--- config.mk ---
export PLATFORM = ihp-sg13g2
export DESIGN_NAME = eem16_proj1_sweep
export DESIGN_NICKNAME = d
export VERILOG_FILES = /design/src/rtl/eem16_proj1_sweep.sv
export SDC_FILE = /design/constraint.sdc
export NUM_CORES = 1
export LEC_CHECK = 0
export BUFFER_PORTS_ARGS = -buffer_cell sg13g2_buf_4
export CAP_MARGIN = 15
export CORE_AREA = 20 20 90 93
export DETAILED_ROUTE_END_ITERATION = 7
export DIE_AREA = 0 0 110 113
export MAX_ROUTING_LAYER = Metal4
export PLACE_DENSITY = 0.67
export SLEW_MARGIN = 20
export SYNTH_ARGS = -nofsm -noshare
export SYNTH_HDL_FRONTEND = slang
export SYNTH_SLANG_ARGS = --single-unit
--- constraint.sdc ---
create_clock -name clk -period 2.1 [get_ports clk]
set_input_delay 0.315 -clock clk [delete_from_list [all_inputs] [get_ports clk]]
set_output_delay 0.315 -clock clk [all_outputs]
set_load 0.1 [all_outputs]
--- src/rtl/eem16_proj1_sweep.sv ---
// Stimulus sequencer and truth-table capture for the 3-input eem16_proj1 block.
// Walks x2..x0 through codes 0..7, samples z once per code, then publishes the result.
module eem16_proj1_sweep #(
    parameter int DWELL  = 4,
    parameter int SETTLE = 1
) (
    input  logic       clk,
    input  logic       rst_n,
    input  logic       start,
    input  logic       z,
    output logic       x2,
    output logic       x1,
    output logic       x0,
    output logic       busy,
    output logic       done,
    output logic [7:0] tt,
    output logic       tt_valid
);

    localparam int CW = (DWELL > 2) ? $clog2(DWELL) : 1;
    localparam logic [CW-1:0] CNT_LAST   = CW'(DWELL - 1);
    localparam logic [CW-1:0] CNT_SETTLE = CW'(SETTLE);

    generate
        if (DWELL < 2 || SETTLE < 1 || SETTLE >= DWELL) begin : g_param_check
            $error("eem16_proj1_sweep: illegal DWELL/SETTLE combination");
        end
    endgenerate

    typedef enum logic [1:0] {
        IDLE,
        DRIVE,
        FLUSH,
        DONE
    } state_t;

    state_t          state, state_nx;
    logic [2:0]      code, code_nx;
    logic [CW-1:0]   cnt, cnt_nx;
    logic [7:0]      shadow, shadow_nx;
    logic [7:0]      tt_nx;
    logic            busy_nx, done_nx, tt_valid_nx;

    // The code register drives the stimulus pins directly, so they stay glitch-free.
    assign {x2, x1, x0} = code;

    always_ff @(posedge clk or negedge rst_n) begin
        if (!rst_n) begin
            state    <= IDLE;
            code     <= 3'd0;
            cnt      <= '0;
            shadow   <= 8'h00;
            tt       <= 8'h00;
            tt_valid <= 1'b0;
            busy     <= 1'b0;
            done     <= 1'b0;
        end else begin
            state    <= state_nx;
            code     <= code_nx;
            cnt      <= cnt_nx;
            shadow   <= shadow_nx;
            tt       <= tt_nx;
            tt_valid <= tt_valid_nx;
            busy     <= busy_nx;
            done     <= done_nx;
        end
    end

    always_comb begin
        state_nx    = state;
        code_nx     = code;
        cnt_nx      = cnt;
        shadow_nx   = shadow;
        tt_nx       = tt;
        tt_valid_nx = tt_valid;
        busy_nx     = busy;
        done_nx     = 1'b0;

        case (state)
            IDLE: begin
                busy_nx = 1'b0;
                code_nx = 3'd0;
                if (start) begin
                    state_nx    = DRIVE;
                    cnt_nx      = '0;
                    busy_nx     = 1'b1;
                    tt_valid_nx = 1'b0;
                    shadow_nx   = 8'h00;
                end
            end

            DRIVE: begin
                cnt_nx = cnt + 1'b1;
                if (cnt == CNT_SETTLE) begin
                    shadow_nx[code] = z;
                end
                if (cnt == CNT_LAST) begin
                    cnt_nx = '0;
                    if (code == 3'd7) begin
                        state_nx = FLUSH;
                        code_nx  = 3'd0;
                    end else begin
                        code_nx = code + 3'd1;
                    end
                end
            end

            // Park the inputs at 000 so the downstream block ends in a known state.
            FLUSH: begin
                cnt_nx = cnt + 1'b1;
                if (cnt == CNT_LAST) begin
                    cnt_nx   = '0;
                    state_nx = DONE;
                    busy_nx  = 1'b0;
                end
            end

            DONE: begin
                state_nx    = IDLE;
                done_nx     = 1'b1;
                tt_nx       = shadow;
                tt_valid_nx = 1'b1;
            end

            default: begin
                state_nx = IDLE;
            end
        endcase
    end

endmodule
--- ihp-sg13g2_excerpts/config.mk ---
# From ihp-sg13g2/config.mk (excerpt)
# A value set with ?= is a default, which the design's own settings replace.
export DONT_USE_CELLS += \
sg13g2_lgcp_1 \
sg13g2_sighold \
sg13g2_slgcp_1 \
sg13g2_dfrbp_2
export IO_PLACER_V ?= Metal2
export IO_PLACER_H ?= Metal3
export MIN_ROUTING_LAYER    ?= Metal2
export MAX_ROUTING_LAYER    ?= Metal5
--- ihp-sg13g2_excerpts/tech.lef ---
# From ihp-sg13g2/lef/sg13g2_tech.lef (excerpt)
LAYER Metal2
  TYPE ROUTING ;
  DIRECTION VERTICAL ;
  PITCH 0.48 ;
  WIDTH 0.20 ;
END Metal2
LAYER Metal3
  TYPE ROUTING ;
  DIRECTION HORIZONTAL ;
  PITCH 0.42 ;
  WIDTH 0.20 ;
END Metal3
LAYER Metal4
  TYPE ROUTING ;
  DIRECTION VERTICAL ;
  PITCH 0.48 ;
  WIDTH 0.20 ;
END Metal4
LAYER Metal5
  TYPE ROUTING ;
  DIRECTION HORIZONTAL ;
  PITCH 0.42 ;
  WIDTH 0.20 ;
END Metal5
# From ihp-sg13g2/lef/sg13g2_stdcell.lef (excerpt)
SITE CoreSite
  CLASS CORE ;
  SIZE 0.48 BY 3.78 ;
END CoreSite
--- ihp-sg13g2_excerpts/setRC.tcl ---
# From ihp-sg13g2/setRC.tcl (excerpt)
# Resistance in kohm and capacitance in pF, per um of wire. Final timing uses extracted values instead.
set_layer_rc -layer Metal2 -resistance 2.53519E-03 -capacitance 1.69121E-04
set_layer_rc -layer Metal3 -resistance 1.54329E-03 -capacitance 1.82832E-04
set_layer_rc -layer Metal4 -resistance 6.31424E-04 -capacitance 1.66454E-04
set_layer_rc -layer Metal5 -resistance 6.84051E-04 -capacitance 8.57431E-05
set_wire_rc -signal -resistance 2.07259E-03 -capacitance 1.73072E-04
set_wire_rc -clock -resistance 2.48603E-03 -capacitance 1.44812E-04
--- ihp-sg13g2_excerpts/cells.lib ---
/* Excerpt of the cell library that the flow read, with its values unchanged. It holds, for a
   selection of cell families, the type with the most instances after synthesis of run 1. Some cells
   of the worst setup path after synthesis of run 1 are included. Some of that path's arcs have
   their delay table, with only the index points near the path's slews and loads. Where several
   tables fit an arc's edges, the slowest sets its delay; tables that set no delay on this path are
   left out. The other tables are samples, cut to their first index points. Other cells, attributes
   and tables are omitted. */
/* ihp-sg13g2/lib/sg13g2_stdcell_typ_1p20V_25C.lib */
library (sg13g2_stdcell_typ_1p20V_25C) {
  delay_model : table_lookup;
  capacitive_load_unit (1,pf);
  leakage_power_unit : "1pW";
  time_unit : "1ns";
  voltage_unit : "1V";
  nom_temperature : 25;
  nom_voltage : 1.2;
  operating_conditions (sg13g2_stdcell_typ_1p20V_25C) {
    process : 1;
    temperature : 25;
    voltage : 1.2;
  }
  lu_table_template (TIMING_DELAY_7x7ds1) {
    variable_1 : input_net_transition;
    variable_2 : total_output_net_capacitance;
  }
  power_lut_template (passive_POWER_7x1ds1) {
    variable_1 : input_transition_time;
  }
  cell (sg13g2_a21oi_1) {
    area : 9.072;
    cell_leakage_power : 114.477;
    pin (Y) {
      direction : "output";
      function : "!((A1*A2)+B1)";
    }
    pin (A1) {
      direction : "input";
      capacitance : 0.00301392;
      rise_capacitance : 0.00298592;
      fall_capacitance : 0.00304192;
    }
    pin (A2) {
      direction : "input";
      capacitance : 0.00304949;
      rise_capacitance : 0.00309582;
      fall_capacitance : 0.00300316;
    }
    pin (B1) {
      direction : "input";
      capacitance : 0.00287829;
      rise_capacitance : 0.0029488;
      fall_capacitance : 0.00280779;
    }
  }
  cell (sg13g2_buf_2) {
    area : 9.072;
    pin (X) {
      direction : "output";
      function : "A";
      timing () {
        related_pin : "A";
        timing_sense : positive_unate;
        timing_type : combinational;
        cell_rise (TIMING_DELAY_7x7ds1) {
          index_1 ("0.3294, 0.6408");
          index_2 ("0.001, 0.0468, 0.078");
          values ( \
            "0.152792, 0.229717, 0.272788", \
            "0.200937, 0.287749, 0.330368" \
          );
        }
      }
    }
    pin (A) {
      direction : "input";
      capacitance : 0.00261926;
      rise_capacitance : 0.002663;
      fall_capacitance : 0.00257552;
    }
  }
  cell (sg13g2_dfrbpq_1) {
    area : 48.9888;
    cell_leakage_power : 510.516;
    pin (Q) {
      direction : "output";
      function : "IQ";
      timing () {
        related_pin : "CLK";
        timing_sense : non_unate;
        timing_type : rising_edge;
        cell_rise (TIMING_DELAY_7x7ds1) {
          index_1 ("0.0186, 0.0966");
          index_2 ("0.0648, 0.108, 0.18");
          values ( \
            "0.336742, 0.456284, 0.655461", \
            "0.374646, 0.494267, 0.693571" \
          );
        }
      }
    }
    pin (CLK) {
      direction : "input";
      capacitance : 0.00276968;
      rise_capacitance : 0.00296935;
      fall_capacitance : 0.00253673;
      internal_power () {
        rise_power (passive_POWER_7x1ds1) {
          index_1 ("0.0186, 0.0966, 0.174");
          values ( \
            "0.0110468, 0.0106605, 0.0106869" \
          );
        }
      }
    }
    pin (D) {
      direction : "input";
      capacitance : 0.00141962;
      rise_capacitance : 0.00140953;
      fall_capacitance : 0.00142972;
    }
    pin (RESET_B) {
      direction : "input";
      capacitance : 0.00508666;
      rise_capacitance : 0.00509659;
      fall_capacitance : 0.00507838;
    }
    ff (IQ,IQN) {
      clear : "RESET_B'";
      clocked_on : "CLK";
      next_state : "D";
    }
  }
  cell (sg13g2_inv_1) {
    area : 5.4432;
    cell_leakage_power : 63.0032;
    pin (Y) {
      direction : "output";
      function : "!(A)";
    }
    pin (A) {
      direction : "input";
      capacitance : 0.00286745;
      rise_capacitance : 0.0029192;
      fall_capacitance : 0.00281571;
    }
  }
  cell (sg13g2_mux2_1) {
    area : 18.144;
    pin (X) {
      direction : "output";
      function : "(!S*A0)+(S*A1)";
      timing () {
        related_pin : "S";
        timing_sense : negative_unate;
        timing_type : combinational;
        when : "(A0 * !A1)";
        cell_fall (TIMING_DELAY_7x7ds1) {
          index_1 ("0.0186, 0.0966, 0.174");
          index_2 ("0.001, 0.0234");
          values ( \
            "0.138607, 0.204684", \
            "0.171992, 0.237997", \
            "0.193266, 0.259153" \
          );
        }
      }
    }
    pin (A0) {
      direction : "input";
      capacitance : 0.00278055;
      rise_capacitance : 0.00282301;
      fall_capacitance : 0.00273808;
    }
    pin (A1) {
      direction : "input";
      capacitance : 0.00288461;
      rise_capacitance : 0.0029269;
      fall_capacitance : 0.00284232;
    }
    pin (S) {
      direction : "input";
      capacitance : 0.00505031;
      rise_capacitance : 0.00509659;
      fall_capacitance : 0.00500403;
    }
  }
  cell (sg13g2_nand2_1) {
    area : 7.2576;
    cell_leakage_power : 81.2456;
    pin (Y) {
      direction : "output";
      function : "!(A*B)";
    }
    pin (A) {
      direction : "input";
      capacitance : 0.00288593;
      rise_capacitance : 0.00292764;
      fall_capacitance : 0.00284422;
    }
    pin (B) {
      direction : "input";
      capacitance : 0.00297812;
      rise_capacitance : 0.00309603;
      fall_capacitance : 0.0028602;
    }
  }
  cell (sg13g2_nor3_1) {
    area : 9.072;
    pin (Y) {
      direction : "output";
      function : "!(A+B+C)";
      timing () {
        related_pin : "A";
        timing_sense : negative_unate;
        timing_type : combinational;
        cell_rise (TIMING_DELAY_7x7ds1) {
          index_1 ("0.0966, 0.174, 0.3294");
          index_2 ("0.001, 0.0234");
          values ( \
            "0.10234, 0.302984", \
            "0.117871, 0.324683", \
            "0.138629, 0.36402" \
          );
        }
      }
    }
    pin (A) {
      direction : "input";
      capacitance : 0.00301098;
      rise_capacitance : 0.00297013;
      fall_capacitance : 0.00305182;
    }
    pin (B) {
      direction : "input";
      capacitance : 0.00302226;
      rise_capacitance : 0.00301265;
      fall_capacitance : 0.00303188;
    }
    pin (C) {
      direction : "input";
      capacitance : 0.00289876;
      rise_capacitance : 0.00297618;
      fall_capacitance : 0.00282134;
    }
  }
  cell (sg13g2_o21ai_1) {
    area : 9.072;
    cell_leakage_power : 126.64;
    pin (Y) {
      direction : "output";
      function : "!((A1+A2)*B1)";
    }
    pin (A1) {
      direction : "input";
      capacitance : 0.00337155;
      rise_capacitance : 0.00346418;
      fall_capacitance : 0.00327892;
    }
    pin (A2) {
      direction : "input";
      capacitance : 0.0033406;
      rise_capacitance : 0.00352754;
      fall_capacitance : 0.00315366;
    }
    pin (B1) {
      direction : "input";
      capacitance : 0.00320963;
      rise_capacitance : 0.00329962;
      fall_capacitance : 0.00311964;
    }
  }
}
# Yosys cells after proc, flatten, opt, wreduce, memory -nomap -nowiden
# Cells that the tools add are included.
# totals
ff_bits	26
output_inout_bits	14
elab_cells	59
input_bits	4
# classes
n_reduce_logical	13
eq_ne	11
addsub	2
muxes	23
n_lt_le_gt_ge	2
# ops
cell	n
$mux 8	2
$pmux 8 s2	1
$mux 2	6
$ne 2x2->1 const B	5
$bwmux 8	1
$pmux 2 s4	1
$reduce_and 2->1	4
$reduce_bool 2->1	4
$eq 2x2->1 const B	3
$mux 3	2
$pmux 3 s2	1
$mux 1	5
$eq 2x1->1 const B	2
$lt 3x4->1 const B	1
$pmux 1 s2	2
$pmux 2 s2	1
$reduce_and 4->1	1
$add 3x1->3 const B	1
$demux 1 s3	1
$eq 3x3->1 const B	1
$ge 3x1->1 const B	1
$reduce_and 3->1	1
$add 2x1->2 const B	1
$logic_not 2->1	1
2 further kinds	2

# Longest topological paths before layout
# Gate-level depths: netlist of run 1.
# depth
ltp_word	7
mapped_depth	5
mapped_depth_nobuf	3

# Worst setup path before layout of run 1
# Ideal clock, no wire load.
# synth_path
path_kind	register to register
start	reg code[2]
end	reg shadow[7]
path_buffers	1
path_stages_with_launch	5
setup_ps	122
required_time_ps	1978
slack_ps	880
t_arrival_ps	1098
synth_period_minus_slack_ps	1220
path_cell_list	dfrbpq_1 -> buf_2 -> nand3_1 -> nor3_1 -> mux2_1
# synth_between
elab_chain_cells	7
elab_cells_between_ends	8
cone_classes	order compare (2); mux (5); reduce/logical (1)
# synth_rtl
item	line_no	rtl
start, declared	38	logic [2:0] code, code_nx;
start signal, assigned	59	code <= code_nx;
$lt 3x4->1 (implied by the code) / $ge 3x1->1 (equally long branches)	95	shadow_nx[code] = z;
$logic_and 1x1->1 (implied by the code)	95	
$mux 1 (implied by the code)	95	
$demux 1 s3 (*)	95	
$bwmux 8 (*)	95	
$mux 8 (*)	94	if (cnt == CNT_SETTLE) begin
$pmux 8 s2 (*)	79	case (state)
end signal, assigned	61	shadow <= shadow_nx;
end, declared	40	logic [7:0] shadow, shadow_nx;
# Mark *: on every way between the ends. The rest lies on a longest branch, timed or not. The select of a mux whose other input is x is not followed.
# A chain may end at the register's enable or synchronous reset.

# Final worst setup path of run 1
# layout_path
start	reg state[1]
end	reg state[1]
# layout_between
elab_chain_cells	3
elab_cells_between_ends	10
cone_classes	eq/ne (7); mux (1); reduce/logical (2)
# layout_rtl
item	line_no	rtl
start, declared	37	state_t state, state_nx;
start signal, assigned	58	state <= state_nx;
$eq 2x1->1, or another cell as far along	79	
$ne 2x2->1 (no line)	--	
$reduce_and 4->1 (no line)	--	
# Parallel ways exist; a longest one is shown, timed or not.

# The excerpt's cells in the synthesized netlist of run 1
# synth_cell_usage
cell_type	n	total_area_um2
dfrbpq_1	26	1273.7
inv_1	15	81.6
nand2_1	14	101.6
a21oi_1	12	108.9
o21ai_1	12	108.9
mux2_1	9	163.3
buf_2	4	36.3
nor3_1	2	18.1
other types (17)	40	426.2
all cells	134	2318.6

# Worst setup path after synthesis of run 1, arc by arc
# Ideal clock, no wire load.
# synth_launch
path_kind	register to register
launch_clock_arrival_ns	0.0000
# synth_arcs
cell_type	arc	edge_in_out	input_slew_ns	load_cap_pF	arc_delay_ns	t_out_ns
dfrbpq_1	CLK->Q	rise->rise	0.0000	0.1027	0.4325	0.4325
buf_2	A->X	rise->rise	0.4209	0.0266	0.2116	0.6441
nand3_1	C->Y	rise->fall	0.0761	0.0088	0.1246	0.7686
nor3_1	A->Y	fall->rise	0.1567	0.0051	0.1520	0.9206
mux2_1	S->X	rise->fall	0.1118	0.0014	0.1774	1.0981
# synth_path_end
t_arrival_ns	1.0981
required_time_ns	1.9781
slack_ns	0.8801

==> summary by stage, run 1 <==
Clocking
The maximum level of the CTS H-tree is 2. The tree built by TritonCTS fans out to 26 sinks. Clock tree synthesis selected as its root buffer the cell sg13g2_buf_4.

Once the clock tree was built, the resizer swapped 0 gates to a different size. The buffer depth of the longest clock path is 2. After clock tree synthesis, the clock-pin slew on the worst setup and hold paths is ~50 ps. The number of buffers created by CTS is 5. The source-to-sink clock delay at the later pin of the worst-skew pair is roughly 190 ps. The cts-stage hold buffer count is 0. The post-CTS setup-driven buffer insertion count is 0. The clock tree from TritonCTS is done.

Routing
In the detailed route, the total length drawn on Metal3 is between 1.5 and 2 mm. The wire length on Metal2 is between 2 and 2.5 mm. Dividing the detail-routed via count by the number of cells gives 5.84. The mean routed wirelength per cell is ~23 um. The final layout contains routed wiring with a total length of 3.71 mm. The detail route stage leaves a number of antenna-violating nets equal to 0. For this run, the detailed router's first-pass iteration total came to 4.

The Metal4 wire length is between 70 and 80 um. The violation count after the first detailed-route iteration is between 40 and 50. After detailed routing, the number of remaining DRC violations is 0. Summing over every cut layer, the via total after detailed routing is roughly 960.

The detailed router used layers up to and including Metal4.

Worst setup path
The critical path is of the reg2reg type. For the worst setup path, the data arrival time is 1180 ps. STA puts the critical path data required time at approximately 2200 ps. The nature of the critical path startpoint is a flip-flop. In this run the worst path has a maximum fanout of 8. The endpoint kind of the worst setup timing path is a flip-flop.

GRT
The total congestion overflow after global routing is 0. The number of global-route vias before repair came to slightly above 1k. The number of antenna violations at the first check in global routing is 0.

The first global-routing pass estimated 6.24 mm of wire. The pin count of the biggest net entering global routing is 9. For this run, the total global-route usage over all layers was measured as about 6.4%.

Placement
Counting tap cells, the placed design contains a total of roughly 160 instances. Input and output buffers added on the ports amount to 17. The post-placement worst setup slack is 1040 ps.

The area of placed instances is around 0.0026 sq mm. Routability-driven placement finished with a final weighted congestion of a little under 0.6. The wire-length estimate of the detail-placed layout is ~3 mm.

Layout
Once layout is done, the placed cells without fillers occupy ~0.0027 sq mm. The core occupancy in the finished layout is a little under three fifths. Registers take roughly 0.0013 sq mm. The final cell count without fillers is 164. The repair_antennas step left the layout with diodes totalling 0. The post-route netlist has roughly 15% of its cells at a drive strength greater than 1. The number of nets in the finished design is 168. Counting the fill cells in the layout gives ~280. Relative to the synthesized area, the layout overhead comes to 15.1%. In the final layout, the multi-input gates occupy a little under 900 sq um.

Power
In this run the power density over the cells is 623 mW/mm^2. IR analysis of the VDD net gives a maximum drop of roughly 3.1 mV. The standby leakage power is ~140 nW. The total power consumption of the routed design is 1.66 mW.

STA
The setup TNS after final layout is 0 ps. The worst setup slack after layout is around 1000 ps. The number of max-slew violations in the final report is 0. Setup violations remaining at the end of the flow were counted as 0.

The hold violation count in the final report is 0. For the finished layout, the period the worst path requires is 1090 ps. The actual transition at the worst max-transition pin is between 200 and 250 ps. Across all hold checks on the routed design, the worst slack comes to between 200 and 300 ps. The achievable clock frequency is ~0.91 GHz.

On the final layout, the worst clock skew is approximately 3.6 ps. The max-fanout violation count is 0. The remaining max-slew budget at the tightest pin is a little over 90%.

The final clock period utilization by the worst path is between 50 and 60%. Setup repair after global routing left no endpoint under its margin.

Floorplan
The flow inserted 0 tap cells. The width of the die is around 110 um. From bottom edge to top edge, the die measures 113 um. The floorplan step defined a core boundary enclosing approximately 0.0047 sq mm. The floorplan has 18 rows. The count of boundary I/O pins is 18.

The die covers 0.0124 sq mm. The starting density of the core is 49.0%.

Logic synthesis
For this run, the number of Yosys warnings is 1. The total of flip-flops plus latches after synthesis is 26. The cell count after synthesis is about 130. The synthesized design spends more area on one cell type than any other, namely sg13g2_dfrbpq_1.

In the synthesized netlist the dominant register cell turns out to be sg13g2_dfrbpq_1. The total nets after synthesis is around 140. The area of the mapped netlist is 0.00232 sq mm. The per-instance average area after synthesis is 17.3 sq um. The number of unique standard cell types used by synthesis is 25. In the post-synthesis netlist, the cell with the most instances is sg13g2_dfrbpq_1. The sequential element share of the synthesized area is between 50% and 60%.

By area the synthesized netlist is led by sg13g2_dfrbpq_1 (55%), sg13g2_mux2_1 (7.0%), sg13g2_a21oi_1 (4.7%). In this run the biggest area consumer among cell types represents a little over half of the synthesized area. The commonest cells after synthesis are sg13g2_dfrbpq_1 (26), sg13g2_inv_1 (15), sg13g2_nand2_1 (14).

Outcome
The run finished with clean final reports.

Run
The tool flagged a number of max-cap violations equal to 0.

Worst hold path
The worst hold path belongs to the class reg2reg.
## cells by family after synthesis
kind of cell / share of synthesized area, %
flip-flops: 54.9
AND/OR/NAND/NOR: 17.5
AO/OA/AOI/OAI: 12.9
XOR/XNOR: 0.626
multiplexers: 7.04
buffers and inverters: 7.04
## report_power, final
group	internal, mW	total, mW	switching (mW)
Sequential	0.836	0.900	0.0633
Clock	0.0909	0.195	0.104
Combinational	0.197	0.568	0.370
Total	1.12	1.66	0.538
## flip-flops by register name, summed over array words and instances, names as in the netlist
| name | count |
|---|---|
| tt | 8 |
| cnt | 2 |
| code | 3 |
| state | 2 |
| shadow | 8 |
| done | 1 |
| busy | 1 |
| tt_valid | 1 |
## cell usage in the layout (no fill, tap or decap), types with 2 or more instances in the layout
master and count:
sg13g2_nand2b_2 2, sg13g2_mux2_1 9, sg13g2_or2_1 2, sg13g2_nor3_1 2
sg13g2_inv_1 17, sg13g2_nand3_1 4, sg13g2_buf_4 22, sg13g2_nor4_1 7
sg13g2_nand2b_1 5, sg13g2_nand2_1 14, sg13g2_buf_1 14, sg13g2_and2_1 2
sg13g2_a22oi_1 5, sg13g2_dfrbpq_1 26, sg13g2_a21oi_1 12, sg13g2_o21ai_1 12
sg13g2_nor2_1 2
## area by class of cell
| cell class | instances | area share (%) |
|---|---|---|
| clock buffer | 5 | 2.72 |
| clock inverter | 2 | 0.408 |
| inverter | 15 | 3.06 |
| multi-input combinational | 85 | 33.0 |
| sequential | 26 | 47.7 |
| timing repair buffer | 31 | 13.1 |
## layer usage
layer,GRT usage [%],vias up
Metal1,-,543
Metal2,12.0,402
Metal3,6.93,13
Metal4,0,0
Metal5,-,-
## worst paths after layout
| check | start | to | slack (ps) | cells after the start |
|---|---|---|---|---|
| max in group asynchronous | rst_n | tt[6]$_DFFE_PN0P_ | 1260 | 3 |
| worst max register to register | state[1]$_DFFE_PN0P_ | state[1]$_DFFE_PN0P_ | 1010 | 5 |
| worst max-delay path | state[1]$_DFFE_PN0P_ | state[1]$_DFFE_PN0P_ | 1010 | 5 |
| worst min-delay path | tt[0]$_DFFE_PN0P_ | tt[0]$_DFFE_PN0P_ | 290 | 2 |
| min in group asynchronous | rst_n | code[1]$_DFFE_PN0P_ | 330 | 1 |
| worst min register to register | tt[0]$_DFFE_PN0P_ | tt[0]$_DFFE_PN0P_ | 290 | 2 |
## critical path, cell delays in order (launching register included)
cell and delay, ps:
sg13g2_dfrbpq_1 210, sg13g2_buf_1 140, sg13g2_buf_1 170, sg13g2_nand3b_1 220
sg13g2_nor3_1 150, sg13g2_a21o_1 90
Note: power is estimated with default switching activity, not from simulation.
==> run 2: changes to the inputs <==
--- a/config.mk
+++ b/config.mk
@@ -11,7 +11,7 @@
 export DETAILED_ROUTE_END_ITERATION = 7
 export DIE_AREA = 0 0 110 113
 export MAX_ROUTING_LAYER = Metal4
-export PLACE_DENSITY = 0.67
+export PLACE_DENSITY = 0.7
 export SLEW_MARGIN = 20
 export SYNTH_ARGS = -nofsm -noshare
 export SYNTH_HDL_FRONTEND = slang
==> constraint.sdc (replaced) <==
create_clock -name clk -period 1 [get_ports clk]
set_input_delay 0.15 -clock clk [delete_from_list [all_inputs] [get_ports clk]]
set_output_delay 0.15 -clock clk [all_outputs]
set_load 0.1 [all_outputs]
==> run 2 against run 1 <==
Clock-buffer cell count up 1. Die area unchanged. Core utilization up 2.0 points. First-iteration DRC count up 26%. Combinational power up 130%. Clock power up 110%. Maximum frequency up 11%. Routed wire length down 0.70%. Global-route usage down 0.54 points. Critical endpoint is now shadow[4]$_DFFE_PN0P_.
==> summary by stage, run 2 (synthesized netlist as in run 1, its figures left out) <==
STA
The setup skew after layout is 9.73 ps. The tightest hold path in the finished design has a slack of roughly 130 ps. Setup repair after global routing could not meet its margin everywhere. The number of max-slew violations in the final report was 0. The total setup violations reported at the end of the flow is 0.

The final clock period utilization by the worst path is between 90% and 100%. In this run the tightest slew margin relative to its limit is around nine tenths. The max-fanout violation count is 0. The actual transition at the worst max-transition pin is roughly 210 ps. The worst path meets setup with approximately 18 ps of slack. Static timing analysis puts the maximum clock frequency at 1.02 GHz.

The hold violation count in the final report came to 0. The clock period could shrink to between 900 and 1000 ps.

Clocking
Clock tree synthesis selected as its root buffer the cell sg13g2_buf_4. The buffer depth of the longest clock path is 2. In this run, CTS created clock tree buffers numbering 5. The source-to-sink clock delay at the later pin of the worst-skew pair is between 150 and 200 ps. After clock tree synthesis, the flow added hold-fix buffers numbering 0. The clock drives 26 sinks. The maximum level of the CTS H-tree is 2. The clock-pin slew of the registers on the worst-case setup and hold paths is roughly 50 ps.

TritonCTS built the clock tree.

Layout
Leaving out fill and tap cells, the most frequent cell in the layout is sg13g2_dfrbpq_1. The top cell types in the final layout, fill and taps aside, are sg13g2_dfrbpq_1 (23), sg13g2_buf_4 (22), sg13g2_buf_1 (21). In the final design database the tool counted 174 nets. The number of antenna repair diodes is 0. The signed area change from the synthesized netlist to the final layout is 19.2%. The total of fill cells in the finished design is between 200 and 300. The largest registers in the layout are shadow (8), tt (8), code (3).

The area used by sequential logic in the layout is 0.00128 sq mm. Of the cells placed in the final design, the portion with a size suffix greater than 1 is roughly a fifth. The total area of multi-input combinational cells is roughly 920 sq um.

Power
The standby leakage power is roughly 140 nW. VDD sags by at most about 13 mV. Dividing total power by cell area gives a power density of roughly 1300 mW/mm^2.

Worst setup path
At the worst endpoint, the arrival time is 1060 ps. At the worst endpoint, the required time is around 1100 ps. The top fanout value on the critical path is 5.

STA classifies the critical path startpoint as a flip-flop. The number of buffers and inverters on the critical path is 1. The signal on the critical path passes through nand2b_2 -> buf_1 -> nor4_2 -> mux2_1. The critical register-to-register path startpoint is state[1]$_DFFE_PN0P_. The kind of cell with the highest combined delay along the critical path is simple AND/OR/NAND/NOR gates.

STA classifies the critical path endpoint as a flip-flop. The start point of the critical path is state[1]$_DFFE_PN0P_. For this design, the slowest cell found on the critical path is sg13g2_mux2_1. The kind of critical path is reg2reg.

The maximum single-stage delay on the critical path is ~200 ps.

Routing
For this block, the initial DRC count from the detailed router was 58. The first detailed-routing pass took 4 iterations. The routed wire length on Metal3 is between 1 and 1.5 mm. The Metal4 wire length is about 82 um. Summed over all layers, the routed wires come to roughly 3.7 mm.

For this run, design rule violations remaining after detail routing come to 0. The post-detailed-route via-to-cell ratio is just under 6. The antenna violation net count after detailed routing is 0. The wire length on Metal2 is roughly 2.1 mm. After detailed routing, the average wire length per cell comes to 21.5 um. The total via count in the routed design is approximately 1.0k.

GRT
The number of antenna violations at the first check in global routing was 0. The number of global-route vias before repair is slightly above 1k. The overall routing resource usage is ~5.8%. The global-route wire length before repair is a little under 6 mm. Global routing finished with a remaining overflow of 0. Entering global routing, the biggest net connects 9 pins.

Floorplan
In this run the vertical extent of the chip is approximately 110 um. The count of boundary I/O pins is 18. The die covers between 0.01 and 0.015 sq mm.

The starting density of the core is about half. The core region is around 0.0047 sq mm. The width of the die is 110 um. The floorplan has 18 rows. The tap cell count is 0.

Placement
Detailed placement finished with a half-perimeter wire length of around 2.8 mm. The count of port buffers added during placement is 17. The post-placement worst setup slack is 67.6 ps. The congestion estimate from routability-driven global placement came to about 0.58.

Outcome
The flow ran to the end, and the final reports show no timing, DRC or antenna violations.

Worst hold path
The worst min-delay path startpoint is start. In this run the worst hold path is classified as in2reg.

Run
The count of max-cap constraint violations is 0.
-- run 2: layer usage --
layer | up-vias | track usage [%] | part of all wire, %
Metal5 | - | - | 0
Metal4 | 0 | 0 | 2.2
Metal3 | 29 | 6.06 | 41
Metal2 | 432 | 11.4 | 57
Metal1 | 553 | - | -
-- run 2: worst min-delay path: cells and delay by family --
kind / cells / cell delay (ps)
buf+inv: 1 / 60
compound gates: 1 / 40
simple gates: 1 / 30
-- run 2: what timing repair did --
action                                 CTS  global route
setup buffers                            0             0
endpoints found under the hold margin    0             0
setup endpoints to repair                0             2
resized for setup                        0             3
-- run 2: final cells by class --
class | instances | share of cell area, %
clock buffer | 6 | 2.89
clock inverter | 2 | 0.394
inverter | 15 | 2.95
multi-input combinational | 85 | 33.3
sequential | 26 | 46.3
timing repair buffer | 37 | 14.2
-- run 2: final timing paths --
| path | to | slack [ps] | cells after the start |
|---|---|---|---|
| setup / recovery | shadow[4]$_DFFE_PN0P_ | 20 | 4 |
| max in group asynchronous | shadow[1]$_DFFE_PN0P_ | 570 | 2 |
| min in group asynchronous | code[0]$_DFFE_PN0P_ | 150 | 1 |
| hold reg to reg | tt[7]$_DFFE_PN0P_ | 290 | 2 |
| setup reg to reg | shadow[4]$_DFFE_PN0P_ | 20 | 4 |
| hold / removal | busy$_DFFE_PN0P_ | 130 | 3 |
-- run 2: power by group --
part           internal, mW  total (mW)  switching [mW]
combinational         0.445        1.28           0.832
clock                 0.202       0.419           0.216
sequential             1.77        1.88           0.114
total                  2.41        3.58            1.16
-- run 2: per-stage QoR --
stage               cells  total power, mW  TNS [ps]  area [sq um]  utilization, %
floorplan             134             2.87         0          2360               -
global placement      163             3.12         0          2640            55.8
detailed placement    163             3.15         0          2640            55.8
CTS                   171             3.56         0          2730            57.7
global route          171             3.73     -61.6          2770            58.4
finish                171             3.58         0          2770            58.4
